==> src/rtl/cpu_pkg.sv <==
// cpu_pkg: definitions shared across the 16-bit RISC CPU.
//   - default address/data widths and the reset PC
//   - fetch FSM state encoding
//   - opcode constants and extraction helper for the downstream decoder
package cpu_pkg;

  localparam int ADDR_W_DEF   = 8;
  localparam int DATA_W_DEF   = 16;
  localparam int RESET_PC_DEF = 0;

  typedef enum logic [1:0] {
    ISSUE   = 2'd0,
    CAPTURE = 2'd1,
    HOLD    = 2'd2
  } fetch_state_t;

  // Major opcode lives in the top two bits of the instruction word.
  typedef enum logic [1:0] {
    OP_MOV = 2'b00,
    OP_ALU = 2'b01,
    OP_STR = 2'b10,
    OP_LDR = 2'b11
  } opcode_t;

  function automatic opcode_t opcode_of(input logic [DATA_W_DEF-1:0] instr);
    return opcode_t'(instr[DATA_W_DEF-1 -: 2]);
  endfunction

endpackage

==> src/rtl/pc_register.sv <==
// pc_register: program counter with asynchronous active-low reset.
// Ports:
//   clk    in          clock
//   reset  in          asynchronous reset, active low
//   inc    in          advance pc by one (wraps modulo 2^ADDR_W)
//   load   in          load pc from target; wins over inc
//   target in  ADDR_W  load value
//   pc     out ADDR_W  current program counter
module pc_register
  import cpu_pkg::*;
#(
  parameter int                ADDR_W   = ADDR_W_DEF,
  parameter logic [ADDR_W-1:0] RESET_PC = ADDR_W'(RESET_PC_DEF)
) (
  input  logic              clk,
  input  logic              reset,
  input  logic              inc,
  input  logic              load,
  input  logic [ADDR_W-1:0] target,
  output logic [ADDR_W-1:0] pc
);

  logic [ADDR_W-1:0] pc_reg;

  always_ff @(posedge clk or negedge reset) begin
    if (!reset) begin
      pc_reg <= RESET_PC;
    end else if (load) begin
      pc_reg <= target;
    end else if (inc) begin
      pc_reg <= pc_reg + ADDR_W'(1);
    end
  end

  assign pc = pc_reg;

endmodule

==> src/rtl/instr_fetch.sv <==
// instr_fetch: instruction fetch stage.
// Presents pc to the shared synchronous-read RAM while granted, captures the
// returned word into the instruction register and offers it to the controller
// with a valid/ready handshake. A redirect reloads pc and flushes the fetch.
// Ports:
//   clk          in          clock
//   reset        in          asynchronous reset, active low
//   mem_gnt      in          RAM read port granted to fetch (sampled in ISSUE)
//   mem_addr     out ADDR_W  RAM read address, always equal to pc
//   mdata        in  DATA_W  RAM read data, one cycle after address
//   redirect     in          load pc from target, flush fetch
//   target       in  ADDR_W  redirect address
//   instruction  out DATA_W  instruction register
//   instr_valid  out         instruction holds an unconsumed word
//   instr_ready  in          controller accepts instruction
//   instr_pc     out ADDR_W  address instruction was fetched from
//   pc           out ADDR_W  address of the next fetch
//   fetch_count  out 16      accepted instructions, saturating
module instr_fetch
  import cpu_pkg::*;
#(
  parameter int                ADDR_W   = ADDR_W_DEF,
  parameter int                DATA_W   = DATA_W_DEF,
  parameter logic [ADDR_W-1:0] RESET_PC = ADDR_W'(RESET_PC_DEF)
) (
  input  logic              clk,
  input  logic              reset,
  input  logic              mem_gnt,
  output logic [ADDR_W-1:0] mem_addr,
  input  logic [DATA_W-1:0] mdata,
  input  logic              redirect,
  input  logic [ADDR_W-1:0] target,
  output logic [DATA_W-1:0] instruction,
  output logic              instr_valid,
  input  logic              instr_ready,
  output logic [ADDR_W-1:0] instr_pc,
  output logic [ADDR_W-1:0] pc,
  output logic [15:0]       fetch_count
);

  fetch_state_t      state_reg, state_next;
  logic              pc_inc;
  logic              ir_load;
  logic              count_inc;
  logic [DATA_W-1:0] instruction_reg;
  logic [ADDR_W-1:0] instr_pc_reg;
  logic              instr_valid_reg;
  logic [15:0]       fetch_count_reg;

  pc_register #(
    .ADDR_W  (ADDR_W),
    .RESET_PC(RESET_PC)
  ) u_pc (
    .clk   (clk),
    .reset (reset),
    .inc   (pc_inc),
    .load  (redirect),
    .target(target),
    .pc    (pc)
  );

  always_comb begin
    state_next = state_reg;
    pc_inc     = 1'b0;
    ir_load    = 1'b0;
    count_inc  = 1'b0;
    case (state_reg)
      ISSUE: begin
        if (mem_gnt) state_next = CAPTURE;
      end
      CAPTURE: begin
        // Grant is not re-checked: the read is already in the RAM pipeline.
        ir_load    = 1'b1;
        pc_inc     = 1'b1;
        state_next = HOLD;
      end
      HOLD: begin
        if (instr_ready) begin
          count_inc  = 1'b1;
          state_next = ISSUE;
        end
      end
      default: state_next = ISSUE;
    endcase
    // Redirect overrides everything except a handshake completing in HOLD,
    // which is still counted. The pc load itself wins inside pc_register.
    if (redirect) begin
      state_next = ISSUE;
      ir_load    = 1'b0;
    end
  end

  always_ff @(posedge clk or negedge reset) begin
    if (!reset) begin
      state_reg       <= ISSUE;
      instruction_reg <= '0;
      instr_pc_reg    <= RESET_PC;
      instr_valid_reg <= 1'b0;
      fetch_count_reg <= '0;
    end else begin
      state_reg       <= state_next;
      // Registered valid: asserted exactly while the FSM sits in HOLD.
      instr_valid_reg <= (state_next == HOLD);
      if (ir_load) begin
        instruction_reg <= mdata;
        instr_pc_reg    <= pc;
      end
      if (count_inc && (fetch_count_reg != 16'hFFFF)) begin
        fetch_count_reg <= fetch_count_reg + 16'd1;
      end
    end
  end

  assign mem_addr    = pc;
  assign instruction = instruction_reg;
  assign instr_pc    = instr_pc_reg;
  assign instr_valid = instr_valid_reg;
  assign fetch_count = fetch_count_reg;

endmodule

==> config.mk <==
export PLATFORM = ihp-sg13g2
export DESIGN_NAME = instr_fetch
export DESIGN_NICKNAME = d
export VERILOG_FILES = /design/src/rtl/cpu_pkg.sv /design/src/rtl/pc_register.sv /design/src/rtl/instr_fetch.sv
export SDC_FILE = /design/constraint.sdc
export NUM_CORES = 1
export LEC_CHECK = 0
export ABC_AREA = 1
export ABC_CLOCK_PERIOD_IN_PS = 2300
export BUFFER_PORTS_ARGS = -buffer_cell sg13g2_buf_2
export CAP_MARGIN = 20
export CORE_ASPECT_RATIO = 0.75
export CORE_MARGIN = 30
export CORE_UTILIZATION = 30
export DETAILED_ROUTE_END_ITERATION = 12
export GPL_ROUTABILITY_DRIVEN = 1
export PLACE_DENSITY = 0.54
export SLEW_MARGIN = 20
export SYNTH_ARGS = -nofsm -noshare
export SYNTH_HDL_FRONTEND = slang
export SYNTH_HIERARCHICAL = 1
export SYNTH_SLANG_ARGS = --single-unit
==> constraint.sdc <==
create_clock -name clk -period 2.3 [get_ports clk]
set_clock_uncertainty 0.05 [all_clocks]
set_input_delay 0.46 -clock clk [delete_from_list [all_inputs] [get_ports clk]]
set_output_delay 0.46 -clock clk [all_outputs]
set_load 0.05 [all_outputs]
==> ihp-sg13g2_excerpts/config.mk <==
# Some lines of ihp-sg13g2/config.mk
# The design's config.mk overrides what is set with ?=.
export DONT_USE_CELLS += \
sg13g2_lgcp_1 \
sg13g2_sighold \
sg13g2_slgcp_1 \
sg13g2_dfrbp_2
export IO_PLACER_V ?= Metal2
export IO_PLACER_H ?= Metal3
export MIN_ROUTING_LAYER    ?= Metal2
export MAX_ROUTING_LAYER    ?= Metal5
==> ihp-sg13g2_excerpts/tech.lef <==
# Some lines of ihp-sg13g2/lef/sg13g2_tech.lef
LAYER Metal2
  TYPE ROUTING ;
  DIRECTION VERTICAL ;
  PITCH 0.48 ;
  WIDTH 0.20 ;
END Metal2
LAYER Metal3
  TYPE ROUTING ;
  DIRECTION HORIZONTAL ;
  PITCH 0.42 ;
  WIDTH 0.20 ;
END Metal3
LAYER Metal4
  TYPE ROUTING ;
  DIRECTION VERTICAL ;
  PITCH 0.48 ;
  WIDTH 0.20 ;
END Metal4
LAYER Metal5
  TYPE ROUTING ;
  DIRECTION HORIZONTAL ;
  PITCH 0.42 ;
  WIDTH 0.20 ;
END Metal5
# Some lines of ihp-sg13g2/lef/sg13g2_stdcell.lef
SITE CoreSite
  CLASS CORE ;
  SIZE 0.48 BY 3.78 ;
END CoreSite
==> ihp-sg13g2_excerpts/setRC.tcl <==
# Some lines of ihp-sg13g2/setRC.tcl
# Resistance in kohm and capacitance in pF, per um of wire. Final timing uses extracted values instead.
set_layer_rc -layer Metal2 -resistance 2.53519E-03 -capacitance 1.69121E-04
set_layer_rc -layer Metal3 -resistance 1.54329E-03 -capacitance 1.82832E-04
set_layer_rc -layer Metal4 -resistance 6.31424E-04 -capacitance 1.66454E-04
set_layer_rc -layer Metal5 -resistance 6.84051E-04 -capacitance 8.57431E-05
set_wire_rc -signal -resistance 2.07259E-03 -capacitance 1.73072E-04
set_wire_rc -clock -resistance 2.48603E-03 -capacitance 1.44812E-04
==> ihp-sg13g2_excerpts/cells.lib <==
/* Parts of the Liberty data used for synthesis and timing (excerpt, values as in the source). It
   holds, for a selection of cell families, the type with the most total area after synthesis of run
   1. It also covers part of the worst setup path after synthesis of run 1. Delay tables are given
   for some arcs of that path. The other tables are samples, cut to their first index points. Other
   cells, attributes and tables are omitted. */
/* ihp-sg13g2/lib/sg13g2_stdcell_typ_1p20V_25C.lib */
library (sg13g2_stdcell_typ_1p20V_25C) {
  delay_model : table_lookup;
  capacitive_load_unit (1,pf);
  leakage_power_unit : "1pW";
  time_unit : "1ns";
  voltage_unit : "1V";
  nom_temperature : 25;
  nom_voltage : 1.2;
  operating_conditions (sg13g2_stdcell_typ_1p20V_25C) {
    process : 1;
    temperature : 25;
    voltage : 1.2;
  }
  power_lut_template (POWER_7x7ds1) {
    variable_1 : input_transition_time;
    variable_2 : total_output_net_capacitance;
  }
  lu_table_template (TIMING_DELAY_7x7ds1) {
    variable_1 : input_net_transition;
    variable_2 : total_output_net_capacitance;
  }
  power_lut_template (passive_POWER_7x1ds1) {
    variable_1 : input_transition_time;
  }
  cell (sg13g2_buf_4) {
    area : 14.5152;
    pin (X) {
      direction : "output";
      function : "A";
      timing () {
        related_pin : "A";
        timing_sense : positive_unate;
        timing_type : combinational;
        cell_fall (TIMING_DELAY_7x7ds1) {
          index_1 ("0.0186, 0.0966, 0.174, 0.3294, 0.6408, 1.263, 2.5074");
          index_2 ("0.001, 0.0936, 0.156, 0.2592, 0.432, 0.72, 1.2");
          values ( \
            "0.0624446, 0.126646, 0.162059, 0.219971, 0.3164, 0.47678, 0.744084", \
            "0.0998451, 0.165055, 0.200625, 0.258456, 0.354944, 0.515315, 0.782426", \
            "0.124525, 0.191821, 0.227359, 0.285247, 0.381483, 0.541902, 0.809068", \
            "0.159644, 0.231784, 0.267445, 0.325087, 0.421314, 0.581694, 0.848629", \
            "0.206049, 0.287523, 0.324136, 0.381138, 0.476863, 0.636349, 0.903047", \
            "0.260422, 0.356317, 0.393672, 0.451581, 0.546171, 0.704788, 0.970741", \
            "0.316414, 0.433542, 0.476436, 0.536923, 0.632485, 0.792146, 1.05667" \
          );
        }
      }
    }
    pin (A) {
      direction : "input";
      capacitance : 0.00370215;
      rise_capacitance : 0.0038592;
      fall_capacitance : 0.00354511;
    }
  }
  cell (sg13g2_dfrbpq_1) {
    area : 48.9888;
    cell_leakage_power : 510.516;
    pin (Q) {
      direction : "output";
      function : "IQ";
    }
    pin (CLK) {
      direction : "input";
      capacitance : 0.00276968;
      rise_capacitance : 0.00296935;
      fall_capacitance : 0.00253673;
      internal_power () {
        rise_power (passive_POWER_7x1ds1) {
          index_1 ("0.0186, 0.0966");
          values ( \
            "0.0110468, 0.0106605" \
          );
        }
      }
    }
    pin (D) {
      direction : "input";
      capacitance : 0.00141962;
      rise_capacitance : 0.00140953;
      fall_capacitance : 0.00142972;
    }
    pin (RESET_B) {
      direction : "input";
      capacitance : 0.00508666;
      rise_capacitance : 0.00509659;
      fall_capacitance : 0.00507838;
    }
    ff (IQ,IQN) {
      clear : "RESET_B'";
      clocked_on : "CLK";
      next_state : "D";
    }
  }
  cell (sg13g2_inv_1) {
    area : 5.4432;
    cell_leakage_power : 63.0032;
    pin (Y) {
      direction : "output";
      function : "!(A)";
    }
    pin (A) {
      direction : "input";
      capacitance : 0.00286745;
      rise_capacitance : 0.0029192;
      fall_capacitance : 0.00281571;
    }
  }
  cell (sg13g2_mux2_1) {
    area : 18.144;
    cell_leakage_power : 246.339;
    pin (X) {
      direction : "output";
      function : "(!S*A0)+(S*A1)";
      internal_power () {
        related_pin : "S";
        rise_power (POWER_7x7ds1) {
          index_1 ("0.0186, 0.0966");
          index_2 ("0.001, 0.0234");
          values ( \
            "0.00907677, 0.00945737", \
            "0.00898543, 0.00934673" \
          );
        }
      }
    }
    pin (A0) {
      direction : "input";
      capacitance : 0.00278055;
      rise_capacitance : 0.00282301;
      fall_capacitance : 0.00273808;
    }
    pin (A1) {
      direction : "input";
      capacitance : 0.00288461;
      rise_capacitance : 0.0029269;
      fall_capacitance : 0.00284232;
    }
    pin (S) {
      direction : "input";
      capacitance : 0.00505031;
      rise_capacitance : 0.00509659;
      fall_capacitance : 0.00500403;
    }
  }
  cell (sg13g2_nand2_2) {
    area : 10.8864;
    cell_leakage_power : 160.595;
    pin (Y) {
      direction : "output";
      function : "!(A*B)";
      timing () {
        related_pin : "A";
        timing_sense : negative_unate;
        timing_type : combinational;
        cell_fall (TIMING_DELAY_7x7ds1) {
          index_1 ("0.0186, 0.0966, 0.174, 0.3294, 0.6408, 1.263, 2.5074");
          index_2 ("0.001, 0.0468, 0.078, 0.1296, 0.216, 0.36, 0.6");
          values ( \
            "0.027759, 0.128487, 0.194985, 0.3049, 0.488909, 0.795165, 1.30555", \
            "0.0486642, 0.169885, 0.237191, 0.347275, 0.531201, 0.837848, 1.34838", \
            "0.0604594, 0.205843, 0.277278, 0.388975, 0.572965, 0.879277, 1.39052", \
            "0.0763355, 0.262417, 0.345925, 0.467489, 0.655471, 0.962134, 1.4726", \
            "0.099341, 0.346731, 0.452737, 0.598365, 0.809961, 1.12933, 1.64114", \
            "0.131764, 0.467953, 0.607116, 0.796369, 1.05556, 1.42464, 1.97195", \
            "0.178595, 0.631576, 0.82412, 1.07624, 1.41814, 1.88283, 2.53313" \
          );
        }
      }
    }
    pin (A) {
      direction : "input";
      capacitance : 0.00559162;
      rise_capacitance : 0.00568422;
      fall_capacitance : 0.00549903;
    }
    pin (B) {
      direction : "input";
      capacitance : 0.00571313;
      rise_capacitance : 0.00595231;
      fall_capacitance : 0.00547395;
    }
  }
  cell (sg13g2_nor2_1) {
    area : 7.2576;
    cell_leakage_power : 82.9235;
    pin (Y) {
      direction : "output";
      function : "!(A+B)";
    }
    pin (A) {
      direction : "input";
      capacitance : 0.00304068;
      rise_capacitance : 0.00301218;
      fall_capacitance : 0.00306918;
    }
    pin (B) {
      direction : "input";
      capacitance : 0.00291906;
      rise_capacitance : 0.00299277;
      fall_capacitance : 0.00284534;
    }
  }
}
# Use of the excerpt's cells after synthesis of run 1

Instances and area:

| library cell     | number | area (sq um) |
|---|---|---|
| dfrbpq_1         | 50     | 2449.4 |
| mux2_1           | 24     | 435.5 |
| nand2_2          | 23     | 250.4 |
| nor2_1           | 16     | 116.1 |
| inv_1            | 17     | 92.5 |
| buf_4            | 3      | 43.5 |
| other types (17) | 100    | 968.6 |
| total            | 233    | 4356.1 |

# Slew, load and delay along the worst setup path after synthesis of run 1

Ideal clock, no wire load.

Path type: reg-to-reg
Launch clock arrival: 0.0000 ns

Arc by arc:

| library cell | arc    | edges      | slew at the input (ns) | fanout | load capacitance (pF) | arc delay (ns) | arrival at the output (ns) |
|---|---|---|---|---|---|---|---|
| dfrbpq_1     | CLK->Q | rise->rise | 0.0000                 | 5      | 0.0672                | 0.3343         | 0.3343 |
| nand2_2      | B->Y   | rise->fall | 0.2786                 | 3      | 0.0136                | 0.1246         | 0.4589 |
| nor3_2       | C->Y   | fall->rise | 0.0909                 | 5      | 0.0170                | 0.1423         | 0.6012 |
| nand4_1      | A->Y   | rise->fall | 0.1488                 | 3      | 0.0136                | 0.2062         | 0.8074 |
| nor3_2       | C->Y   | fall->rise | 0.2104                 | 4      | 0.0141                | 0.1568         | 0.9642 |
| nand3_1      | A->Y   | rise->fall | 0.1479                 | 4      | 0.0156                | 0.1843         | 1.1485 |
| nor3_2       | C->Y   | fall->rise | 0.1781                 | 3      | 0.0088                | 0.1238         | 1.2723 |
| nand3_1      | A->Y   | rise->fall | 0.1136                 | 1      | 0.0036                | 0.0902         | 1.3626 |
| buf_4        | A->X   | fall->fall | 0.0830                 | 6      | 0.0204                | 0.1070         | 1.4695 |
| nand2_2      | A->Y   | fall->rise | 0.0325                 | 4      | 0.0175                | 0.0492         | 1.5187 |
| buf_8        | A->X   | rise->rise | 0.0550                 | 10     | 0.0568                | 0.0955         | 1.6142 |
| nand2_2      | A->Y   | rise->fall | 0.0427                 | 1      | 0.0055                | 0.0447         | 1.6589 |
| nand2_2      | A->Y   | fall->rise | 0.0608                 | 1      | 0.0014                | 0.0312         | 1.6901 |

Arrival: 1.6901 ns
Required time: 2.1313 ns
Slack: 0.4412 ns

==> results.cfg, run 1 <==
[worst_setup_path]
critPathCaptureType = flip-flop
r2r-end = fetch_count[8]
worstPathRequired_ns = 2.31
worstSetupStartpointType = flip-flop
crit_type = reg -> reg
reg2reg_setup_slack_ns = 0.27
crit_path_end = fetch_count[8]
path_max_fanout = 8
r2r_cells = 11
timing.rr.start = fetch_count[0]
critPathArrivalTime_ns = 2.04
cp-startpoint = fetch_count[0]

[logic_synthesis]
yosys_warnings = 4
ys_seq_elements = 50
synth.distinct_cells = 23
synth_area_um2 = 4360
synth_cells = 233
yosysSeqAreaShare = 0.562
syn_area_per_cell_um2 = 18.7
syn-num-nets = 262

[detailed_routing]
vias = 1842
drtIter0Drc = 67
drt-total-wl_mm = 10.0
wl_per_cell_um = 29.9
route.detailed.drc = 0
firstDrtPassIters = 6
vias_per_cell = 5.50
ant_nets = 0

[run_status]
status = finished, final reports clean

[layout]
area.growth.synth_to_final_pct = 22.8
mostFrequentLayoutCell = buf_2
fin_nets = 360
antennaDiodeCount = 0
drive_gt1_frac = 0.373
mostFrequentLayoutCells = buf_2 (86), dfrbpq_1 (50), nand3_1 (24), mux2_1 (24)

[die]
die_area_um2 = 32700
nWellTaps = 0
die_w_um = 199
ios = 86
num_rows = 27
die_y_um = 164
coreArea_um2 = 14200
start_util = 0.308

[timing]
finalHoldViolations = 0
drv_fanout = 0
worstMarginPinSlew_ns = 0.291
min_period_ns = 2.03
setup-tns-final_ns = 0
rsz0062_at_grt = no
post-route-period-util = 0.881
finalSetupViolCount = 0
fin_ws_ns = 0.273
fmaxAchievable_mhz = 493
relSlewSlack = 0.884
drv_slew = 0

[clocking]
clkSlewWorstSetupHoldPaths_ns = 0.03
cts_max_path_buffers = 2
hold_buffers = 0
tritoncts = done
cts_buffers = 9
cts.htree.levels = 3
cts_setup_buffers = 0
clkSinkCount = 50
cts_resized = 0
clock_latency_ns = 0.18
cts-root-buf = buf_8

[pwr]
powerDensity_nw_per_um2 = 483
peakVddDrop_mv = 2.94
leakagePower_nw = 578

[global_route]
gr-usage-all-layers = 0.0419
overflow = 0
grt_pass1_wl_mm = 14.8
grt_pass1_vias = 2049
antenna_found_initial = 0
grt_start_max_net_pins = 9

[min_path]
min_path_type = reg -> reg

[placed_design]
pre_cts_ws_ns = 0.293
place.gp.congestion = 0.516
io_buffers = 85
dp_hpwl_mm = 8.15

[flow_run]
drv_cap = 0
-- worst max-delay path: stages, from the launching register on --
cell and delay (ns):
dfrbpq_1 0.22, nand2_2 0.10, nor3_2 0.17, nand4_1 0.25, nor3_2 0.18, nand3_1 0.23
nor3_2 0.15, nand3_1 0.13, buf_1 0.16, buf_1 0.16, nand3_1 0.07, nand2_2 0.05
-- cells in the mapped netlist --
cell type	n	area share
buf_4	3	0.010
nor3_2	4	0.015
inv_2	1	0.0017
nand2_1	22	0.037
nand2_2	23	0.057
nand2b_2	1	0.0033
a22oi_1	7	0.017
nor2_2	1	0.0025
and3_1	1	0.0029
nor2_1	16	0.027
inv_1	17	0.021
nand3_1	24	0.050
xnor2_1	6	0.020
nor3_1	1	0.0021
o21ai_1	7	0.015
xor2_1	4	0.013
nor2b_1	5	0.010
buf_1	11	0.018
buf_8	1	0.0054
a21oi_1	3	0.0062
mux2_1	24	0.10
nand4_1	1	0.0025
dfrbpq_1	50	0.56
-- cell type report --
| cell class | count | area, µm² |
|---|---|---|
| fill | 921 | 8810 |
| sequential | 50 | 2450 |
| multi-input combinational | 150 | 1660 |
| timing repair buffer | 102 | 896 |
| clock buffer | 9 | 212 |
| inverter | 18 | 99.8 |
| clock inverter | 6 | 32.7 |
-- cell families after synthesis --
| family | share of synthesized area |
|---|---|
| AND/OR/NAND/NOR | 0.210 |
| multiplexers | 0.100 |
| XOR/XNOR | 0.0333 |
| buffers and inverters | 0.0566 |
| AO/OA/AOI/OAI | 0.0383 |
| flip-flops | 0.562 |
-- metal layers --
layer / GRT usage / up-vias / routed length (µm)
Metal3: 0.0750 / 9 / 5050
Metal1: - / 999 / -
Metal4: 0 / 0 / 42
Metal2: 0.0944 / 834 / 4930
Metal5: 0 / - / 0
-- power breakdown --
group | internal (mW) | total (mW) | switching [mW]
clock network | 0.296 | 0.517 | 0.221
registers | 1.38 | 1.45 | 0.0716
logic | 0.197 | 0.619 | 0.422
total | 1.87 | 2.59 | 0.714
-- worst min-delay path by stage --
stage	start	to	slack, ns	depth (start not counted)
floorplan	state_reg[0]	state_reg[0]	0.28	2
global placement	fetch_count[3]	fetch_count[3]	0.24	2
detailed placement	fetch_count[3]	fetch_count[3]	0.24	2
CTS	fetch_count[3]	fetch_count[3]	0.25	2
global route	fetch_count[3]	fetch_count[3]	0.27	2
finish	fetch_count[3]	fetch_count[3]	0.25	2
-- per-stage QoR --
stage / instances / util / area (µm²) / power [mW] / hold slack, ns
floorplan: 233 / - / 4360 / 1.88 / 0.278
global placement: 320 / 0.361 / 5110 / 2.09 / 0.241
detailed placement: 320 / 0.361 / 5110 / 2.10 / 0.244
global route: 335 / 0.378 / 5350 / 2.69 / 0.272
CTS: 335 / 0.378 / 5350 / 2.62 / 0.254
finish: 335 / 0.378 / 5350 / 2.59 / 0.249
(Power assumes the default switching activity.)
==> inputs of run 2 (changes only) <==
--- a/config.mk
+++ b/config.mk
@@ -5,7 +5,6 @@
 export SDC_FILE = /design/constraint.sdc
 export NUM_CORES = 1
 export LEC_CHECK = 0
-export ABC_AREA = 1
 export ABC_CLOCK_PERIOD_IN_PS = 2300
 export BUFFER_PORTS_ARGS = -buffer_cell sg13g2_buf_2
 export CAP_MARGIN = 20
==> results.cfg, run 2 <==
[timing]
worstMarginPinSlew_ns = 0.386
finalSetupViolCount = 0
rsz0062_at_grt = no
hold_ws_ns = 0.267
drv_slew = 0
setup-tns-final_ns = 0
post-route-period-util = 0.610
fmaxAchievable_mhz = 713
min_period_ns = 1.40
relSlewSlack = 0.846
drv_fanout = 0
finalHoldViolations = 0

[die]
coreArea_um2 = 13200
nWellTaps = 0
start_util = 0.309
ios = 86
num_rows = 26
die_area_um2 = 31300
die_y_um = 161
die_w_um = 195

[logic_synthesis]
synth_top_area_share = 0.601
synth_cells = 193
synth_area_leaders = dfrbpq_1 (60%), mux2_1 (11%), nand3_1 (2.7%)
ys_top_cells_by_count = dfrbpq_1 (50), mux2_1 (25), nand2_1 (14)
yosys_warnings = 4
ys.flop_type = dfrbpq_1
synth_simple_gate_area_frac = 0.159
ys_seq_elements = 50
synth_area_um2 = 4070
synth_most_common_cell = dfrbpq_1
yosysSeqAreaShare = 0.601
syn_area_per_cell_um2 = 21.1
synth_xor_area_frac = 0.0499
synth.distinct_cells = 29
synth_compound_area_frac = 0.0441
synthMuxAreaShare = 0.111
syn-num-nets = 222
synth_top_area_cell = dfrbpq_1
synth_comb_area_leader = simple AND/OR/NAND/NOR gates

[layout]
mostFrequentLayoutCells = buf_2 (86), dfrbpq_1 (50), mux2_1 (25)
utilization = 0.382
fin_nets = 322
drive_gt1_frac = 0.340
fill_cells = 844
area.growth.synth_to_final_pct = 23.5
mostFrequentLayoutCell = buf_2
antennaDiodeCount = 0

[placed_design]
place.gp.congestion = 0.536
io_buffers = 85
dp_hpwl_mm = 7.83

[detailed_routing]
vias = 1731
ant_nets = 0
drt-total-wl_mm = 9.60
drtIter0Drc = 98
vias_per_cell = 5.83
wl_per_cell_um = 32.3
route.detailed.drc = 0
firstDrtPassIters = 4

[global_route]
grt_pass1_vias = 1900
grt_pass1_wl_mm = 14.2
antenna_found_initial = 0
overflow = 0
grt_start_max_net_pins = 9
gr-usage-all-layers = 0.0415

[clocking]
cts_resized = 0
clkSlewWorstSetupHoldPaths_ns = 0.05
clkSinkCount = 50
cts_buffers = 9
tritoncts = done
cts-root-buf = buf_4
cts_max_path_buffers = 2
hold_buffers = 0
cts.htree.levels = 3
clock_latency_ns = 0.23
cts_setup_buffers = 0

[worst_setup_path]
cpPeakStageDelay_ns = 0.22
worstSetupStartpointType = flip-flop
critical_path.cell_chain = nand2b_1 -> nor2_1 -> buf_1 -> buf_1 -> mux2_1
critPathSlowestCell = dfrbpq_1
crit_type = reg -> reg
path_max_fanout = 6
critPathArrivalTime_ns = 1.47
path_buf_inv = 2
crit_family = buffers and inverters
cpMostUsedCell = buf_1
critPathCaptureType = flip-flop
worstPathRequired_ns = 2.36

[min_path]
min_path_type = reg -> reg

[pwr]
peakVddDrop_mv = 1.80
leakagePower_nw = 530
powerDensity_nw_per_um2 = 476

[run_status]
status = finished, final reports clean

[flow_run]
drv_cap = 0
[run 2: changes by cell type in the layout (fill, tap and decap cells not counted), sizes merged, moves of 6 or more]
| cell | change |
|---|---|
| nand4 | +6 |
| nor2 | -10 |
| a21oi | +6 |
| a22oi | -6 |
| nand3 | -12 |
| nand2 | -31 |
| inv | -13 |
[run 2: area by class of cell]
| type | count | area (µm²) | share of cell area |
|---|---|---|---|
| Sequential cell | 50 | 2450 | 0.487 |
| Multi-Input combinational cell | 124 | 1490 | 0.295 |
| Timing Repair Buffer | 103 | 904 | 0.180 |
| Inverter | 5 | 27.2 | 0.00541 |
| Clock buffer | 9 | 131 | 0.0260 |
| Clock inverter | 6 | 32.7 | 0.00649 |
[run 2: worst reg2reg max path: stages (launching register included)]
cell and delay (ns):
dfrbpq_1 0.22, nand2b_1 0.19, nor2_1 0.20, buf_1 0.21
buf_1 0.21, mux2_1 0.21
[run 2: final timing paths]
check / from / slack [ns] / depth (start not counted) / endpoint
hold reg to reg: fetch_count[1] / 0.27 / 1 / fetch_count[1]
hold / removal: fetch_count[1] / 0.27 / 1 / fetch_count[1]
min in group asynchronous: reset / 0.50 / 2 / instr_pc[1]
setup / recovery: instr_valid / 0.90 / 5 / instruction[8]
max in group asynchronous: reset / 1.30 / 4 / instruction[8]
setup reg to reg: instr_valid / 0.90 / 5 / instruction[8]
[run 2: where the power goes]
group | total [mW] | switching [mW] | internal, mW
sequential | 1.45 | 0.0717 | 1.38
clock | 0.346 | 0.193 | 0.152
combinational | 0.601 | 0.411 | 0.190
[run 2: kinds of logic after synthesis]
logic type             Yosys count
AND/OR/NAND/NOR                 66
XOR/XNOR                        14
buffers and inverters           19
flip-flops                      50
multiplexers                    25
AO/OA/AOI/OAI                   19
[run 2: per-stage QoR]
stage	std cells	setup slack [ns]	instance area, µm²	power [mW]
4_1_cts	297	0.877	5030	2.43
6_report	297	0.897	5030	2.39
5_1_grt	297	0.768	5030	2.49
2_1_floorplan	193	0.922	4070	1.86
3_3_place_gp	282	0.795	4870	2.08
3_5_place_dp	282	0.786	4870	2.08
[run 2: per-layer routing]
| metal | global-route usage | vias up | routed length [µm] |
|---|---|---|---|
| Metal2 | 0.0963 | 806 | 4810 |
| Metal3 | 0.0723 | 14 | 4760 |
| Metal1 | - | 911 | - |
| Metal5 | 0 | - | 0 |
| Metal4 | 0 | 0 | 40 |
==> inputs of run 3 (changes only) <==
--- a/config.mk
+++ b/config.mk
@@ -5,7 +5,7 @@
 export SDC_FILE = /design/constraint.sdc
 export NUM_CORES = 1
 export LEC_CHECK = 0
-export ABC_CLOCK_PERIOD_IN_PS = 2300
+export ABC_CLOCK_PERIOD_IN_PS = 1200
 export BUFFER_PORTS_ARGS = -buffer_cell sg13g2_buf_2
 export CAP_MARGIN = 20
 export CORE_ASPECT_RATIO = 0.75
@@ -13,7 +13,7 @@
 export CORE_UTILIZATION = 30
 export DETAILED_ROUTE_END_ITERATION = 12
 export GPL_ROUTABILITY_DRIVEN = 1
-export PLACE_DENSITY = 0.54
+export PLACE_DENSITY = 0.56
 export SLEW_MARGIN = 20
 export SYNTH_ARGS = -nofsm -noshare
 export SYNTH_HDL_FRONTEND = slang
==> constraint.sdc (replaced) <==
create_clock -name clk -period 1.2 [get_ports clk]
set_clock_uncertainty 0.05 [all_clocks]
set_input_delay 0.24 -clock clk [delete_from_list [all_inputs] [get_ports clk]]
set_output_delay 0.24 -clock clk [all_outputs]
set_load 0.05 [all_outputs]
==> results.cfg, run 3 (synthesis results as in run 2) <==
[run_status]
status = finished, final reports clean

[detailed_routing]
vias_per_cell = 5.62
ant_nets = 0
wl_per_cell_um = 30.7
vias = 1787
drt-total-wl_mm = 9.75
drtIter0Drc = 94
route.detailed.drc = 0
firstDrtPassIters = 4

[placed_design]
dpl.cell_count = 296
place_area_um2 = 5010
dp_hpwl_mm = 7.81
place.gp.congestion = 0.533
io_buffers = 85
pre_cts_ws_ns = 0.0436

[timing]
fmaxAchievable_mhz = 885
setup-tns-final_ns = 0
drv_fanout = 0
fin_ws_ns = 0.0706
min_period_ns = 1.13
drv_slew = 0
post-route-period-util = 0.941
relSlewSlack = 0.909
worstMarginPinSlew_ns = 0.229
finalHoldViolations = 0
hold_ws_ns = 0.112
finalSetupViolCount = 0

[worst_setup_path]
worstPathRequired_ns = 1.26
critPathSlowestCell = dfrbpq_1
critPathArrivalTime_ns = 1.19
worstSetupStartpointType = flip-flop
crit_family = simple AND/OR/NAND/NOR gates
cpPeakStageDelay_ns = 0.24
critical_path.cell_chain = nand4_1 -> nor4_2 -> buf_2 -> a21oi_1 -> xor2_1
path_max_fanout = 5
path_buf_inv = 1
critPathCaptureType = flip-flop
crit_type = reg -> reg

[layout]
area.growth.synth_to_final_pct = 28.4
antennaDiodeCount = 0
fill_cells = 835
fin_cells = 318
mostFrequentLayoutCells = buf_2 (93), dfrbpq_1 (44), buf_1 (29)
drive_gt1_frac = 0.365
mostFrequentLayoutCell = buf_2
fin_nets = 342
fin_area_um2 = 5230
utilization = 0.397

[global_route]
antenna_found_initial = 0
overflow = 0
grt_pass1_vias = 1903
grt_pass1_wl_mm = 14.1
gr-usage-all-layers = 0.0413
grt_start_max_net_pins = 9

[clocking]
cts.htree.levels = 3
cts-root-buf = buf_4
clkSinkCount = 50
tritoncts = done
hold_buffers = 0
clkSlewWorstSetupHoldPaths_ns = 0.05
cts_max_path_buffers = 2
cts_buffers = 9
clock_latency_ns = 0.23

[flow_run]
drv_cap = 0

[pwr]
peakVddDrop_mv = 4.77
p_total_mw = 4.62
powerDensity_nw_per_um2 = 884
leakagePower_nw = 522

[die]
die_y_um = 161
die_area_um2 = 31300
die_w_um = 195
start_util = 0.309
ios = 86
nWellTaps = 0
num_rows = 26
coreArea_um2 = 13200

[min_path]
min_path_type = in -> reg
## run 3: changes by cell type in the layout (fill, tap and decap cells not counted)
cell / before / now
buf_4: 9 / 10
buf_8: 0 / 1
dfrbpq_1: 50 / 44
buf_1: 17 / 29
dfrbpq_2: 0 / 6
buf_2: 86 / 93
## run 3: cell type report
cell class | count | area, µm² | share of cell area
clock buffer | 10 | 138 | 0.0264
timing repair buffer | 123 | 1090 | 0.207
clock inverter | 6 | 32.7 | 0.00625
sequential | 50 | 2460 | 0.471
multi-input combinational | 124 | 1490 | 0.284
inverter | 5 | 27.2 | 0.00520
## run 3: worst reg2reg max path: cells and delay by family (launching register included)
family | cells | stage delay [ns]
AOI/OAI and AO/OA | 1 | 0.09
buffers and inverters | 1 | 0.14
DFF | 1 | 0.24
and+or+nand+nor | 2 | 0.38
xor gates and xnor gates | 1 | 0.11
## run 3: power by group
| group | switching, mW | internal (mW) | total (mW) |
|---|---|---|---|
| clock network | 0.376 | 0.301 | 0.677 |
| registers | 0.133 | 2.65 | 2.78 |
| logic | 0.790 | 0.375 | 1.16 |
## run 3: per-layer routing
metal,GRT usage,share of wire,wire length (µm)
Metal2,0.0971,0.52,5110
Metal3,0.0708,0.46,4490
Metal4,0,0.015,151
Metal5,0,0,0
## run 3: path summary, 6_finish.rpt
kind | startpoint | end | slack, ns | cells after the start
max | fetch_count[8] | fetch_count[5] | 0.07 | 5
min | mem_gnt | state_reg[0] | 0.11 | 3
max reg2reg | fetch_count[8] | fetch_count[5] | 0.07 | 5
min reg2reg | state_reg[0] | state_reg[0] | 0.24 | 1
max in group asynchronous | reset | u_pc/pc[3] | 0.58 | 2
min in group asynchronous | reset | instruction[6] | 0.22 | 1
## run 3: timing repair
action                                  CTS  global route
endpoints found under the setup margin    0             8
resized for setup                         0             1
setup buffers                             0             6
